`config.mk`:
```
export PLATFORM = asap7
export DESIGN_NAME = pc_update_unit_flat
export DESIGN_NICKNAME = d
export VERILOG_FILES = /design/src/rtl/pc_update_unit_if.sv /design/src/rtl/pc_update_unit.sv /design/src/flat_wrapper.sv
export SDC_FILE = /design/constraint.sdc
export NUM_CORES = 1
export LEC_CHECK = 0
export BUFFER_PORTS_ARGS = -buffer_cell BUFx2_ASAP7_75t_R
export CORE_MARGIN = 1.5
export CORE_UTILIZATION = 59
export CORNER = TC
export CTS_CLUSTER_DIAMETER = 50
export DETAILED_ROUTE_END_ITERATION = 12
export GPL_TIMING_DRIVEN = 0
export HOLD_SLACK_MARGIN = 3.0
export PLACE_DENSITY = 0.85
export RECOVER_POWER = 100
export SLEW_MARGIN = 15
export SYNTH_ARGS = -nofsm -noshare
export SYNTH_HDL_FRONTEND = slang
export SYNTH_SLANG_ARGS = --single-unit
```
`constraint.sdc`:
```
# times in ps, capacitances in fF
create_clock -name clk -period 663 [get_ports clk]
set_input_delay 99.45 -clock clk [delete_from_list [all_inputs] [get_ports clk]]
set_output_delay 99.45 -clock clk [all_outputs]
set_load 2 [all_outputs]
```
`src/rtl/pc_update_unit_if.sv`:
```
// pc_update_unit_if: control inputs and PC/EPC/status outputs of the PC update stage
interface pc_update_unit_if;
    logic [31:0] pc_next;
    logic        PCWrite;
    logic        PCWriteCond;
    logic [1:0]  BranchOp;
    logic        zero;
    logic        gt;
    logic        EPCWrite;
    logic        halt_req;
    logic        resume;
    logic [31:0] pc;
    logic [31:0] epc;
    logic        pc_written;
    logic        halted;
    logic        addr_err;
    logic [31:0] write_count;
    modport master (
        output pc_next, PCWrite, PCWriteCond, BranchOp, zero, gt, EPCWrite, halt_req, resume,
        input  pc, epc, pc_written, halted, addr_err, write_count
    );
    modport slave (
        input  pc_next, PCWrite, PCWriteCond, BranchOp, zero, gt, EPCWrite, halt_req, resume,
        output pc, epc, pc_written, halted, addr_err, write_count
    );
endinterface

```
`src/rtl/pc_update_unit.sv`:
```
// pc_update_unit: architectural PC with branch-conditional writes, EPC, halt state and write counter
module pc_update_unit #(
    parameter logic [31:0] RESET_PC = 32'h0000_0000
) (
    input logic clk,
    input logic reset,
    pc_update_unit_if.slave bus
);
    typedef enum logic {RUN, HALT} state_t;
    state_t state, state_nx;
    logic cond, req, aligned, do_write, bad;
    always_comb begin
        cond = bus.BranchOp[1] ? (bus.BranchOp[0] ? bus.gt : !bus.gt)
                               : (bus.BranchOp[0] ? !bus.zero : bus.zero);
        req = bus.PCWrite | (bus.PCWriteCond & cond);
        aligned = bus.pc_next[1:0] == 2'b00;
        do_write = (state == RUN) & req & aligned;
        bad = (state == RUN) & req & !aligned;
        state_nx = (state == RUN) ? ((bad | bus.halt_req) ? HALT : RUN)
                                  : (bus.resume ? RUN : HALT);
    end
    always_ff @(posedge clk) begin
        if (!reset) begin
            state <= RUN;
            bus.pc <= RESET_PC;
            bus.epc <= 32'h0;
            bus.write_count <= 32'h0;
            bus.pc_written <= 1'b0;
            bus.addr_err <= 1'b0;
        end else begin
            state <= state_nx;
            bus.pc <= do_write ? bus.pc_next : bus.pc;
            bus.epc <= bus.EPCWrite ? bus.pc - 32'd4 : bus.epc;
            bus.write_count <= bus.write_count + {31'h0, do_write};
            bus.pc_written <= do_write;
            bus.addr_err <= bad;
        end
    end
    assign bus.halted = state == HALT;
endmodule

```
`src/flat_wrapper.sv`:
```
// flat-port wrapper written by rule: the top's interface ports become plain ports
module pc_update_unit_flat 
#(
    parameter logic [31:0] RESET_PC = 32'h0000_0000
)
  (clk, reset, bus_pc_next, bus_PCWrite, bus_PCWriteCond, bus_BranchOp, bus_zero, bus_gt, bus_EPCWrite, bus_halt_req, bus_resume, bus_pc, bus_epc, bus_pc_written, bus_halted, bus_addr_err, bus_write_count);
  pc_update_unit_if bus_i ();
  input logic clk;
  input logic reset;
  input wire logic [$bits(bus_i.pc_next)-1:0] bus_pc_next;
  input wire logic [$bits(bus_i.PCWrite)-1:0] bus_PCWrite;
  input wire logic [$bits(bus_i.PCWriteCond)-1:0] bus_PCWriteCond;
  input wire logic [$bits(bus_i.BranchOp)-1:0] bus_BranchOp;
  input wire logic [$bits(bus_i.zero)-1:0] bus_zero;
  input wire logic [$bits(bus_i.gt)-1:0] bus_gt;
  input wire logic [$bits(bus_i.EPCWrite)-1:0] bus_EPCWrite;
  input wire logic [$bits(bus_i.halt_req)-1:0] bus_halt_req;
  input wire logic [$bits(bus_i.resume)-1:0] bus_resume;
  output wire logic [$bits(bus_i.pc)-1:0] bus_pc;
  output wire logic [$bits(bus_i.epc)-1:0] bus_epc;
  output wire logic [$bits(bus_i.pc_written)-1:0] bus_pc_written;
  output wire logic [$bits(bus_i.halted)-1:0] bus_halted;
  output wire logic [$bits(bus_i.addr_err)-1:0] bus_addr_err;
  output wire logic [$bits(bus_i.write_count)-1:0] bus_write_count;
  assign bus_i.pc_next = bus_pc_next;
  assign bus_i.PCWrite = bus_PCWrite;
  assign bus_i.PCWriteCond = bus_PCWriteCond;
  assign bus_i.BranchOp = bus_BranchOp;
  assign bus_i.zero = bus_zero;
  assign bus_i.gt = bus_gt;
  assign bus_i.EPCWrite = bus_EPCWrite;
  assign bus_i.halt_req = bus_halt_req;
  assign bus_i.resume = bus_resume;
  assign bus_pc = bus_i.pc;
  assign bus_epc = bus_i.epc;
  assign bus_pc_written = bus_i.pc_written;
  assign bus_halted = bus_i.halted;
  assign bus_addr_err = bus_i.addr_err;
  assign bus_write_count = bus_i.write_count;
  pc_update_unit #(.RESET_PC(RESET_PC)) u_core (.clk(clk), .reset(reset), .bus(bus_i));
endmodule
```
==> results of run 1 <==
layout make-up:
class	count	area (um^2)
Clock buffer	15	1.98
Timing Repair Buffer	140	10.2
Clock inverter	1	0.102
Sequential cell	99	28.9
Fill cell	648	32.0
Inverter	109	4.77
Tap cell	80	2.33
Buffer	39	2.84
Multi-Input combinational cell	346	37.0
routing by layer:
| layer | wire length [um] | vias up | part of all wire | global-route usage |
|---|---|---|---|---|
| M6 | 0 | 0 | 0 | 0 |
| M4 | 264 | 114 | 0.14 | 0.0461 |
| M1 | - | 2372 | - | - |
| M7 | 0 | - | 0 | 0 |
| M2 | 646 | 3164 | 0.35 | 0.245 |
| M5 | 108 | 2 | 0.058 | 0.0352 |
| M3 | 848 | 489 | 0.45 | 0.216 |
kinds of logic after synthesis:
logic type / after synthesis / synth area share
and+or+nand+nor: 206 / 0.266
xor gates and xnor gates: 21 / 0.0457
AOI/OAI and AO/OA: 119 / 0.191
DFF: 99 / 0.392
buffers and inverters: 148 / 0.105
stage by stage:
step                hold WS [ps]  cell area, um^2  worst slack [ps]  total power, mW   util
floorplan                   64.6             73.6               344            0.278      -
global placement            65.8             86.2               293            0.301  0.717
detailed placement          65.7             86.2               291            0.303  0.717
CTS                         46.2             88.3               336            0.412  0.735
global route                42.3             88.1               319            0.422  0.734
finish                      46.4             88.1               327            0.412  0.734
state kept, by name (all words and copies together) (netlist names):
register / count
u_core.bus.halted: 1
u_core.bus.epc: 32
u_core.bus.write_count: 32
u_core.bus.addr_err: 1
u_core.bus.pc_written: 1
u_core.bus.pc: 32
cell usage in the layout, fill, tap and decap left out, types with 15 or more instances in the layout:
cell type / count
BUFx2: 180
INVx1: 109
DFFHQNx1: 99
AND3x1: 42
OR3x1: 32
AO32x1: 30
AO21x1: 24
NOR2x1: 20
XNOR2x2: 20
AND4x1: 19
NAND2x1: 18
OR4x1: 18
AND2x2: 15
AND5x1: 15
OA211x2: 15
path summary, 6_finish.rpt:
| path | end | depth (start not counted) |
|---|---|---|
| worst max-delay path | u_core.bus.write_count[27] | 6 |
| worst min register to register | u_core.bus.epc[29] | 2 |
| worst min-delay path | u_core.bus.pc[15] | 2 |
| worst max register to register | u_core.bus.write_count[27] | 6 |
power by group through the flow:
stage	registers, mW	logic, mW	clock network, mW
finish	0.196	0.0996	0.116
global route	0.196	0.104	0.121
CTS	0.196	0.0995	0.116
detailed placement	0.204	0.0991	0
global placement	0.203	0.0978	0
floorplan	0.203	0.0748	0
worst register-to-register path, stage by stage (launching register included):
cell	delay [ps]
DFFHQNx1	76
OR5x1	68
OR4x1	44
BUFx2	32
OR5x1	60
OA31x2	30
OA21x2	23
==> summary.txt, run 1 <==
Synth
  – Post-Syn Instances: 593
  – Syn_nets: roughly 640
  – Largest area contributor in the synthesized netlist: DFFHQNx1
  – Ys Warns: 1
  – Sequential share of the synthesized area: 0.392
  – Seq cells post-synth: 99
  – Post-synth top area share: 0.392
  – Count leader, synth: INVx1
  – Synth Cell Area: 73.6 um^2
  – Synth unique cells: 29
  – Mean Syn Cell Area: 0.124 um^2
  – Asr flop ratio synth: 0
  – Ys flop type: DFFHQNx1
  – Synth area leaders: DFFHQNx1 39%, INVx1 6.5%, AND3x1 5.0%
  – Top cells by count, synth: 109 x INVx1, 99 x DFFHQNx1, 42 x AND3x1

Route
  – First-pass DRT Iterations: 4
  – Final wirelength: 1.87 mm
  – Routed len/inst: 2.25 um
  – Via/cell ratio: around 7.4
  – DRT iter0 DRCs: 127
  – Vias: 6,141
  – Antenna viol nets, final: 0
  – Post-route DRC: 0

Placement
  – Routability Congestion: ~0.58
  – Placed Cells: 813
  – Hpwl dp: 1.48 mm
  – Port Buf Inserts: 140

Worst hold path
  – Hold/Removal Path Class: in -> reg
  – Hold wc startpoint: bus_pc_next[15]

Timing
  – Worst slew margin: 0.808
  – Final hold vios: 0
  – RSZ-0062 raised after global routing: false
  – Max Fclk: 2980 MHz
  – Finish-stage setup viols: 0
  – Setup_tns: 0 ps
  – Skew final: slightly above 5 ps
  – Min Tclk post-route: approximately 340 ps
  – Period utilization: 0.506
  – Max-slew violation count: 0
  – Worst Tran Pin Value: 61.4 ps

Setup path
  – Crit Path Max Fanout: 8
  – Crit path kind: reg -> reg
  – R2R Path Start: u_core.bus.write_count[1]
  – CP Capture Type: register
  – CP delay by family, top: simple AND/OR/NAND/NOR gates
  – Start point of the critical path: u_core.bus.write_count[1]
  – Slowest-stage cell, CP: DFFHQNx1
  – Crit-path most repeated cell: OR5x1
  – Crit-path max cell delay: 76 ps
  – WP buf/inv: 1
  – Crit path required time: 728 ps
  – Flop2flop setup slack: 327 ps
  – CP Data Arrival Time: 401 ps
  – Crit-path cells: OR5x1 -> OR4x1 -> BUFx2 -> OR5x1 -> OA31x2 -> OA21x2
  – CP Launch Type: register

Clock tree
  – Clk buf depth: 2
  – Clk slew on worst S/H paths: 30 ps
  – H-tree levels: 3
  – Clock root buffer: BUFx4
  – Total CTS buffers: 9
  – Cts hold-fix bufs: 0
  – Post-CTS Setup Repair Bufs: 0
  – Later-pin clock latency in the skew report: 68 ps
  – CTS tree: done
  – Resize count post-CTS: 0
  – CTS Sinks: 99

Finish
  – ANT cells: 0
  – Final std cells w/o fill: ~830
  – Layout cell share with drive strength beyond 1: 0.377
  – Area grow syn2layout: 19.7%
  – Final net count: 787

GRT
  – Vias in the first global route: ~5,600
  – First-pass GRT wire length: between 2 and 3 mm
  – GRT Total Usage: 0.111
  – Largest net degree at the start of global routing: 16
  – Grt ovf: 0

Power
  – Cell Int Power: 298 uW
  – Switch share: 0.276
  – Worst vdd ir: 3.86 mV
  – Sw Pwr: approximately 110 uW
  – Pwr dens: 4670 nW/um^2
  – Clock share of power: 0.282
  – LEAKAGE: 80.6 nW
  – Share of total power in combinational logic: 0.242
  – Flop pwr share: 0.476

Floorplanning
  – CORE AREA: about 120 um^2
  – Die width: around 14 um
  – Core Rows: 40
  – Initial Util: 0.613
  – Total Die Area: 201 um^2
  – Die Span Y: 14.2 um
  – Number of top-level pins: 142

Run
  – Max-Cap Viols: 0

Outcome
  – Status: finished clean
No activity file was read; power rests on OpenSTA's default activity.
==> inputs of run 2 (changes only) <==
CORE_UTILIZATION = 55   (was 59)
PLACE_DENSITY = 0.8   (was 0.85)
clock period = 310 ps   (was 663 ps; I/O delays follow)
==> run 2 against run 1 <==
Combinational power is 120% higher. Sequential power is 110% higher. First-iteration DRC count is 56% higher. Cell area is 2.8% higher. Global-route usage is 0.32 points lower. Worst setup slack worse by 320 ps. Largest power group unchanged. Wire length is 3.2% higher. Sequential share of layout area is 0.87 points lower. Fmax is 10% higher. Register-to-register slack worse by 320 ps. Cell count is 4.5% higher. Sequential cell count stayed put.
==> summary.txt, run 2 (same netlist as run 1, synthesis figures left out) <==
Outcome
  – Status: finished clean (unchanged)

Clock tree
  – Total CTS buffers: 9 (unchanged)
  – CTS Sinks: 99 (unchanged)
  – CTS tree: done (unchanged)
  – Clk slew on worst S/H paths: 29 ps (was 30 ps)
  – H-tree levels: 3 (unchanged)
  – Later-pin clock latency in the skew report: 67 ps (was 68 ps)
  – Clock root buffer: BUFx4 (unchanged)
  – Clk buf depth: 2 (unchanged)

Setup path
  – Levels on crit path: 6 (unchanged)
  – Crit path required time: 374 ps (was 728 ps)
  – CP delay by family, top: simple AND/OR/NAND/NOR gates (unchanged)
  – RR Endpoint: u_core.bus.write_count[27] (unchanged)
  – CP Capture Type: register (unchanged)
  – Crit-path cells: OR4x1 -> OR2x2 -> BUFx2 -> OR5x1 -> OA31x2 -> OA21x2 (was OR5x1 -> OR4x1 -> BUFx2 -> OR5x1 -> OA31x2 -> OA21x2)
  – CP Data Arrival Time: 368 ps (was 401 ps)
  – Crit Path Max Fanout: 7 (was 8)
  – Worst R2R Path Depth: 6 (unchanged)
  – CP Launch Type: register (unchanged)
  – R2R Path Start: u_core.bus.write_count[14] (was u_core.bus.write_count[1])
  – Flop2flop setup slack: 6 ps (was 327 ps)
  – Slowest-stage cell, CP: DFFHQNx1 (unchanged)
  – Crit-path max cell delay: 72 ps (was 76 ps)
  – Crit path kind: reg -> reg (unchanged)
  – WP buf/inv: 1 (unchanged)

Route
  – Routed len/inst: 2.23 um (was 2.25 um)
  – Final wirelength: 1.93 mm (was 1.87 mm)
  – Antenna viol nets, final: 0 (unchanged)
  – First-pass DRT Iterations: 4 (unchanged)
  – Post-route DRC: 0 (unchanged)
  – Vias: 6,496 (was 6,141)
  – Via/cell ratio: 7.50 (was 7.41)
  – DRT iter0 DRCs: 198 (was 127)

Timing
  – Period utilization: 0.980 (was 0.506)
  – Setup WS post-layout: 6.13 ps (was 327 ps)
  – Max Fclk: 3290 MHz (was 2980 MHz)
  – Min Tclk post-route: 304 ps (was 336 ps)
  – Finish-stage setup viols: 0 (unchanged)
  – WHS: 10.4 ps (was 46.4 ps)
  – Worst Tran Pin Value: 61.3 ps (was 61.4 ps)
  – Max-slew violation count: 0 (unchanged)
  – Final hold vios: 0 (unchanged)
  – Worst slew margin: 0.808 (about the same)
  – RSZ-0062 raised after global routing: false (unchanged)
  – Skew final: 5.04 ps (was 5.17 ps)

Finish
  – Final std cells w/o fill: 866 (was 829)
  – ANT cells: 0 (unchanged)
  – Layout cell share with drive strength beyond 1: 0.405 (was 0.377)
  – Commonest cells after routing, fill and taps aside: 209 x BUFx2, 109 x INVx1, 98 x DFFHQNx1 (was 180 x BUFx2, 109 x INVx1, 99 x DFFHQNx1)
  – Largest regs: u_core.bus.epc: 32 flops, u_core.bus.pc: 32 flops, u_core.bus.write_count: 32 flops (unchanged)
  – Filler cells: 688 (was 648)
  – Area grow syn2layout: 23.0% (was 19.7%)
  – Final net count: 821 (was 787)
  – Core Util, Final: 0.691 (was 0.734)
  – Final instance area: 90.6 um^2 (was 88.1 um^2)
  – Commonest non-fill, non-tap cell in the layout: BUFx2 (unchanged)

GRT
  – Vias in the first global route: 5,899 (was 5,632)
  – Largest net degree at the start of global routing: 16 (unchanged)
  – First-pass GRT wire length: 2.95 mm (was 2.81 mm)
  – Grt ovf: 0 (unchanged)
  – GRT Total Usage: 0.108 (was 0.111)

Run
  – Max-Cap Viols: 0 (unchanged)

Placement
  – Placed Area: 86.3 um^2 (was 86.2 um^2)
  – Routability Congestion: 0.590 (was 0.577)
  – Setup WS pre-CTS: -10.7 ps (was 291 ps)
  – Port Buf Inserts: 140 (unchanged)
  – Placed Cells: 817 (was 813)
  – Hpwl dp: 1.49 mm (was 1.48 mm)

Floorplanning
  – Die Span Y: 14.6 um (was 14.2 um)
  – Number of top-level pins: 142 (unchanged)
  – Die width: 14.6 um (was 14.2 um)
  – Total Die Area: 212 um^2 (was 201 um^2)
  – CORE AREA: 131 um^2 (was 120 um^2)
  – Core Rows: 42 (was 40)
  – Initial Util: 0.562 (was 0.613)

Worst hold path
  – Worst Hold End: u_core.bus.addr_err (was u_core.bus.pc[15])
  – Hold/Removal Path Class: in -> reg (unchanged)
  – Hold wc startpoint: reset (was bus_pc_next[15])
  – WHS Path Cells: 2 (unchanged)

Power
  – LEAKAGE: 83.4 nW (was 80.6 nW)
  – Worst vdd ir: 4.19 mV (was 3.86 mV)
  – Pwr dens: 9510 nW/um^2 (was 4670 nW/um^2)
run 2: timing repair:
action                                  4_1_cts  5_1_grt
gates resized for setup                       1        3
pin swaps                                     1        0
endpoints found under the setup margin        3        5
hold buffers                                 30        0
setup buffers                                 3        1
endpoints found under the hold margin        30        0
run 2: layout make-up:
cell class              count  area, um^2  area share
flip-flops and latches     99        28.9       0.319
multi-input cells         346        37.0       0.409
repair buffers            174        12.7       0.140
clock inverters             3       0.248     0.00274
plain buffers              39        3.00      0.0332
inverters                 109        4.77      0.0526
clock buffers              12        1.50      0.0166
well taps                  84        2.45      0.0270
run 2: how the worst max path moves through the flow:
stage / start / to / slack, ps
6_report: u_core.bus.write_count[14] / u_core.bus.write_count[27] / 6
3_5_place_dp: bus_BranchOp[1] / u_core.bus.pc[25] / -11
5_1_grt: u_core.bus.write_count[14] / u_core.bus.write_count[29] / 0.4
2_1_floorplan: u_core.bus.write_count[5] / u_core.bus.write_count[29] / 8
3_3_place_gp: bus_BranchOp[1] / u_core.bus.pc[25] / -11
4_1_cts: u_core.bus.write_count[9] / u_core.bus.write_count[21] / 5
run 2: power by group:
group,switching [mW],internal (mW)
Clock,0.127,0.0956
Combinational,0.105,0.114
Sequential,0.0121,0.407
run 2: metal layers:
layer,vias up,routed length (um),track usage
M7,-,0,0
M6,0,0,0
M5,2,92,0.0369
M4,107,273,0.0422
M3,559,886,0.208
M2,3389,674,0.240
M1,2439,-,-
run 2: worst register-to-register path: cells and delay by family (launching register included):
kind / cells / stage delay (ps)
and+or+nand+nor: 3 / 148
DFF: 1 / 71
AOI/OAI and AO/OA: 2 / 53
buffers and inverters: 1 / 29
run 2: per-stage QoR:
| step | setup TNS, ps | power [mW] |
|---|---|---|
| after global routing | 0 | 0.883 |
| after CTS | 0 | 0.862 |
| after floorplan | 0 | 0.594 |
| final | 0 | 0.862 |
| after global placement | -190 | 0.645 |
| after detailed placement | -210 | 0.648 |
==> inputs of run 3 (changes only) <==
ABC_AREA = 1   (was default)
==> run 3 against run 2 <==
Die area up 1.0%. First-iteration DRC count down 58%. Sequential power down 1%. Largest power group unchanged. Global-route usage down 1.3 points.
==> summary.txt, run 3 <==
Finish
  – ANT cells: 0 (unchanged)
  – FF/Latch Area: 28.9 um^2 (about the same)
  – Commonest cells after routing, fill and taps aside: 192 x BUFx2, 124 x INVx1, 99 x DFFHQNx1 (was 209 x BUFx2, 109 x INVx1, 98 x DFFHQNx1)
  – Multi-input logic area: 38.8 um^2 (was 37.0 um^2)
  – Area grow syn2layout: 24.6% (was 23.0%)
  – Filler cells: 640 (was 688)
  – Layout cell share with drive strength beyond 1: 0.421 (was 0.405)
  – Final instance area: 93.0 um^2 (was 90.6 um^2)
  – Commonest non-fill, non-tap cell in the layout: BUFx2 (unchanged)
  – Largest regs: u_core.bus.epc: 32 flops, u_core.bus.pc: 32 flops, u_core.bus.write_count: 32 flops (unchanged)
  – Final std cells w/o fill: 880 (was 866)
  – Final net count: 835 (was 821)

Route
  – Final wirelength: 1.66 mm (was 1.93 mm)
  – Via/cell ratio: 6.56 (was 7.50)
  – Post-route DRC: 0 (unchanged)
  – Antenna viol nets, final: 0 (unchanged)
  – DRT iter0 DRCs: 84 (was 198)
  – Vias: 5,772 (was 6,496)
  – Routed len/inst: 1.89 um (was 2.23 um)
  – First-pass DRT Iterations: 4 (unchanged)

Timing
  – Worst Tran Pin Value: 69.8 ps (was 61.3 ps)
  – Final hold vios: 0 (unchanged)
  – Finish-stage setup viols: 0 (unchanged)
  – RSZ-0062 raised after global routing: true (was false)
  – Max Fclk: 3320 MHz (was 3290 MHz)
  – WHS: 11.3 ps (was 10.4 ps)
  – Setup WS post-layout: 8.57 ps (was 6.13 ps)
  – Period utilization: 0.972 (was 0.980)
  – Min Tclk post-route: 301 ps (was 304 ps)
  – Max-slew violation count: 0 (unchanged)
  – Worst slew margin: 0.782 (was 0.808)
  – Skew final: 4.42 ps (was 5.04 ps)

Setup path
  – R2R Path Start: u_core.bus.pc[3] (was u_core.bus.write_count[14])
  – Crit path required time: 364 ps (was 374 ps)
  – CP Launch Type: register (unchanged)
  – Crit path kind: reg -> reg (unchanged)
  – CP Capture Type: register (unchanged)
  – CP Data Arrival Time: 355 ps (was 368 ps)
  – Crit Path Max Fanout: 6 (was 7)
  – Start point of the critical path: u_core.bus.pc[3] (was u_core.bus.write_count[14])

Synth
  – Seq cells post-synth: 99 (unchanged)
  – Top cells by count, synth: 124 x INVx1, 99 x DFFHQNx1, 53 x OA21x2 (was 109 x INVx1, 99 x DFFHQNx1, 42 x AND3x1)
  – Ys flop type: DFFHQNx1 (unchanged)
  – Sequential share of the synthesized area: 0.387 (was 0.392)
  – Synth Cell Area: 74.6 um^2 (was 73.6 um^2)
  – Ys Warns: 1 (unchanged)
  – Syn_nets: 637 (was 636)
  – Mean Syn Cell Area: 0.126 um^2 (was 0.124 um^2)
  – Synth unique cells: 31 (was 29)
  – Post-Syn Instances: 594 (was 593)
  – Count leader, synth: INVx1 (unchanged)
  – Synth area leaders: DFFHQNx1 39%, INVx1 7.3%, OA21x2 7.3% (was DFFHQNx1 39%, INVx1 6.5%, AND3x1 5.0%)
  – Post-synth top area share: 0.387 (was 0.392)
  – Largest area contributor in the synthesized netlist: DFFHQNx1 (unchanged)
  – Asr flop ratio synth: 0 (unchanged)

GRT
  – Grt ovf: 0 (unchanged)
  – Vias in the first global route: 5,587 (was 5,899)
  – Largest net degree at the start of global routing: 15 (was 16)
  – First-pass GRT wire length: 2.62 mm (was 2.95 mm)
  – GRT Total Usage: 0.0944 (was 0.108)

Floorplanning
  – Core Rows: 42 (unchanged)
  – Number of top-level pins: 142 (unchanged)
  – Die Span Y: 14.6 um (about the same)
  – Die width: 14.6 um (about the same)
  – Initial Util: 0.567 (was 0.562)
  – Total Die Area: 215 um^2 (was 212 um^2)
  – CORE AREA: 132 um^2 (was 131 um^2)

Clock tree
  – Clk slew on worst S/H paths: 28 ps (was 29 ps)
  – CTS tree: done (unchanged)
  – CTS Sinks: 99 (unchanged)
  – H-tree levels: 3 (unchanged)
  – Clock root buffer: BUFx4 (unchanged)
  – Later-pin clock latency in the skew report: 66 ps (was 67 ps)
  – Total CTS buffers: 9 (unchanged)
  – Clk buf depth: 2 (unchanged)

Placement
  – Placed Area: 87.3 um^2 (was 86.3 um^2)
  – Routability Congestion: 0.548 (was 0.590)
  – Hpwl dp: 1.32 mm (was 1.49 mm)
  – Placed Cells: 818 (was 817)
  – Port Buf Inserts: 140 (unchanged)
  – Setup WS pre-CTS: -17.4 ps (was -10.7 ps)

Power
  – LEAKAGE: 82.2 nW (was 83.4 nW)
  – Worst vdd ir: 3.79 mV (was 4.19 mV)
  – Pwr dens: 9180 nW/um^2 (was 9510 nW/um^2)
  – Final Power: 853 uW (was 862 uW)

Worst hold path
  – Hold/Removal Path Class: in -> reg (unchanged)
  – Hold wc startpoint: reset (unchanged)

Outcome
  – Status: finished clean (unchanged)

Run
  – Max-Cap Viols: 0 (unchanged)
-- run 3: cell types whose count changed after synthesis, sizes merged, moves of 16 or more --
| cell | previous run | this run |
|---|---|---|
| XOR2 | 1 | 18 |
| INV | 109 | 128 |
| AO32 | 30 | 0 |
| NAND3 | 1 | 23 |
| NAND2 | 18 | 35 |
| OA21 | 13 | 53 |
| XNOR2 | 20 | 1 |
| OR3 | 32 | 7 |
| AO22 | 5 | 30 |
| BUF | 39 | 20 |
| AND3 | 42 | 26 |
| NOR2 | 20 | 57 |
-- run 3: critical path, stage by stage, from the launching register on --
cell and delay [ps]:
DFFHQNx1 64, NAND2x2 25, NOR2x2 16, NAND2x2 22, NOR2x2 26, NAND3x1 21, NOR2x1 21, NAND3x1 28
NOR2x1 19, NAND2x1 16, AOI21x1 12, AOI21x1 13
-- run 3: worst paths after layout --
| path | to | cells past startpoint | slack (ps) |
|---|---|---|---|
| min reg2reg | u_core.bus.epc[15] | 1 | 61 |
| max | u_core.bus.epc[31] | 11 | 9 |
| max reg2reg | u_core.bus.epc[31] | 11 | 9 |
| min | u_core.bus.addr_err | 2 | 11 |
-- run 3: cells by family (layout without fill, tap and decap cells) --
| kind of cell | Yosys count | count (layout) | synth area share |
|---|---|---|---|
| and+or+nand+nor | 178 | 178 | 0.250 |
| AOI/OAI and AO/OA | 150 | 150 | 0.226 |
| xor gates and xnor gates | 19 | 19 | 0.0408 |
| buffers and inverters | 148 | 350 | 0.0958 |
| DFF | 99 | 99 | 0.387 |
-- run 3: metal layers --
metal | vias up | GRT usage | wire length [um]
M7 | - | 0 | 0
M6 | 0 | 0 | 0
M5 | 0 | 0.0371 | 86
M4 | 92 | 0.0345 | 164
M3 | 352 | 0.195 | 809
M2 | 3033 | 0.193 | 601
M1 | 2295 | - | -
-- run 3: final cells by class --
class | count | share of cell area
repair buffers | 187 | 0.149
flip-flops and latches | 99 | 0.311
inverters | 128 | 0.0610
plain buffers | 20 | 0.0158
multi-input cells | 347 | 0.418
well taps | 84 | 0.0263
clock buffers | 15 | 0.0193
-- run 3: where the power goes --
group | internal [mW] | switching (mW) | leakage [nW]
combinational | 0.107 | 0.108 | 58.0
clock | 0.105 | 0.120 | 2.27
sequential | 0.402 | 0.0115 | 22.0
total | 0.614 | 0.239 | 82.2
-- run 3: stage by stage --
| stage | utilization | setup TNS [ps] |
|---|---|---|
| after floorplan | - | 0 |
| after global placement | 0.663 | -79.7 |
| after detailed placement | 0.663 | -168 |
| after CTS | 0.696 | 0 |
| after global routing | 0.706 | -2.03 |
| final | 0.706 | 0 |
-- run 3: timing repair --
| action | 4_1_cts | 5_1_grt |
|---|---|---|
| setup buffers | 4 | 13 |
| setup endpoints to repair | 3 | 7 |
| hold buffers | 30 | 0 |
| pin swaps | 1 | 9 |
| gates resized for setup | 0 | 3 |
| endpoints found under the hold margin | 30 | 0 |
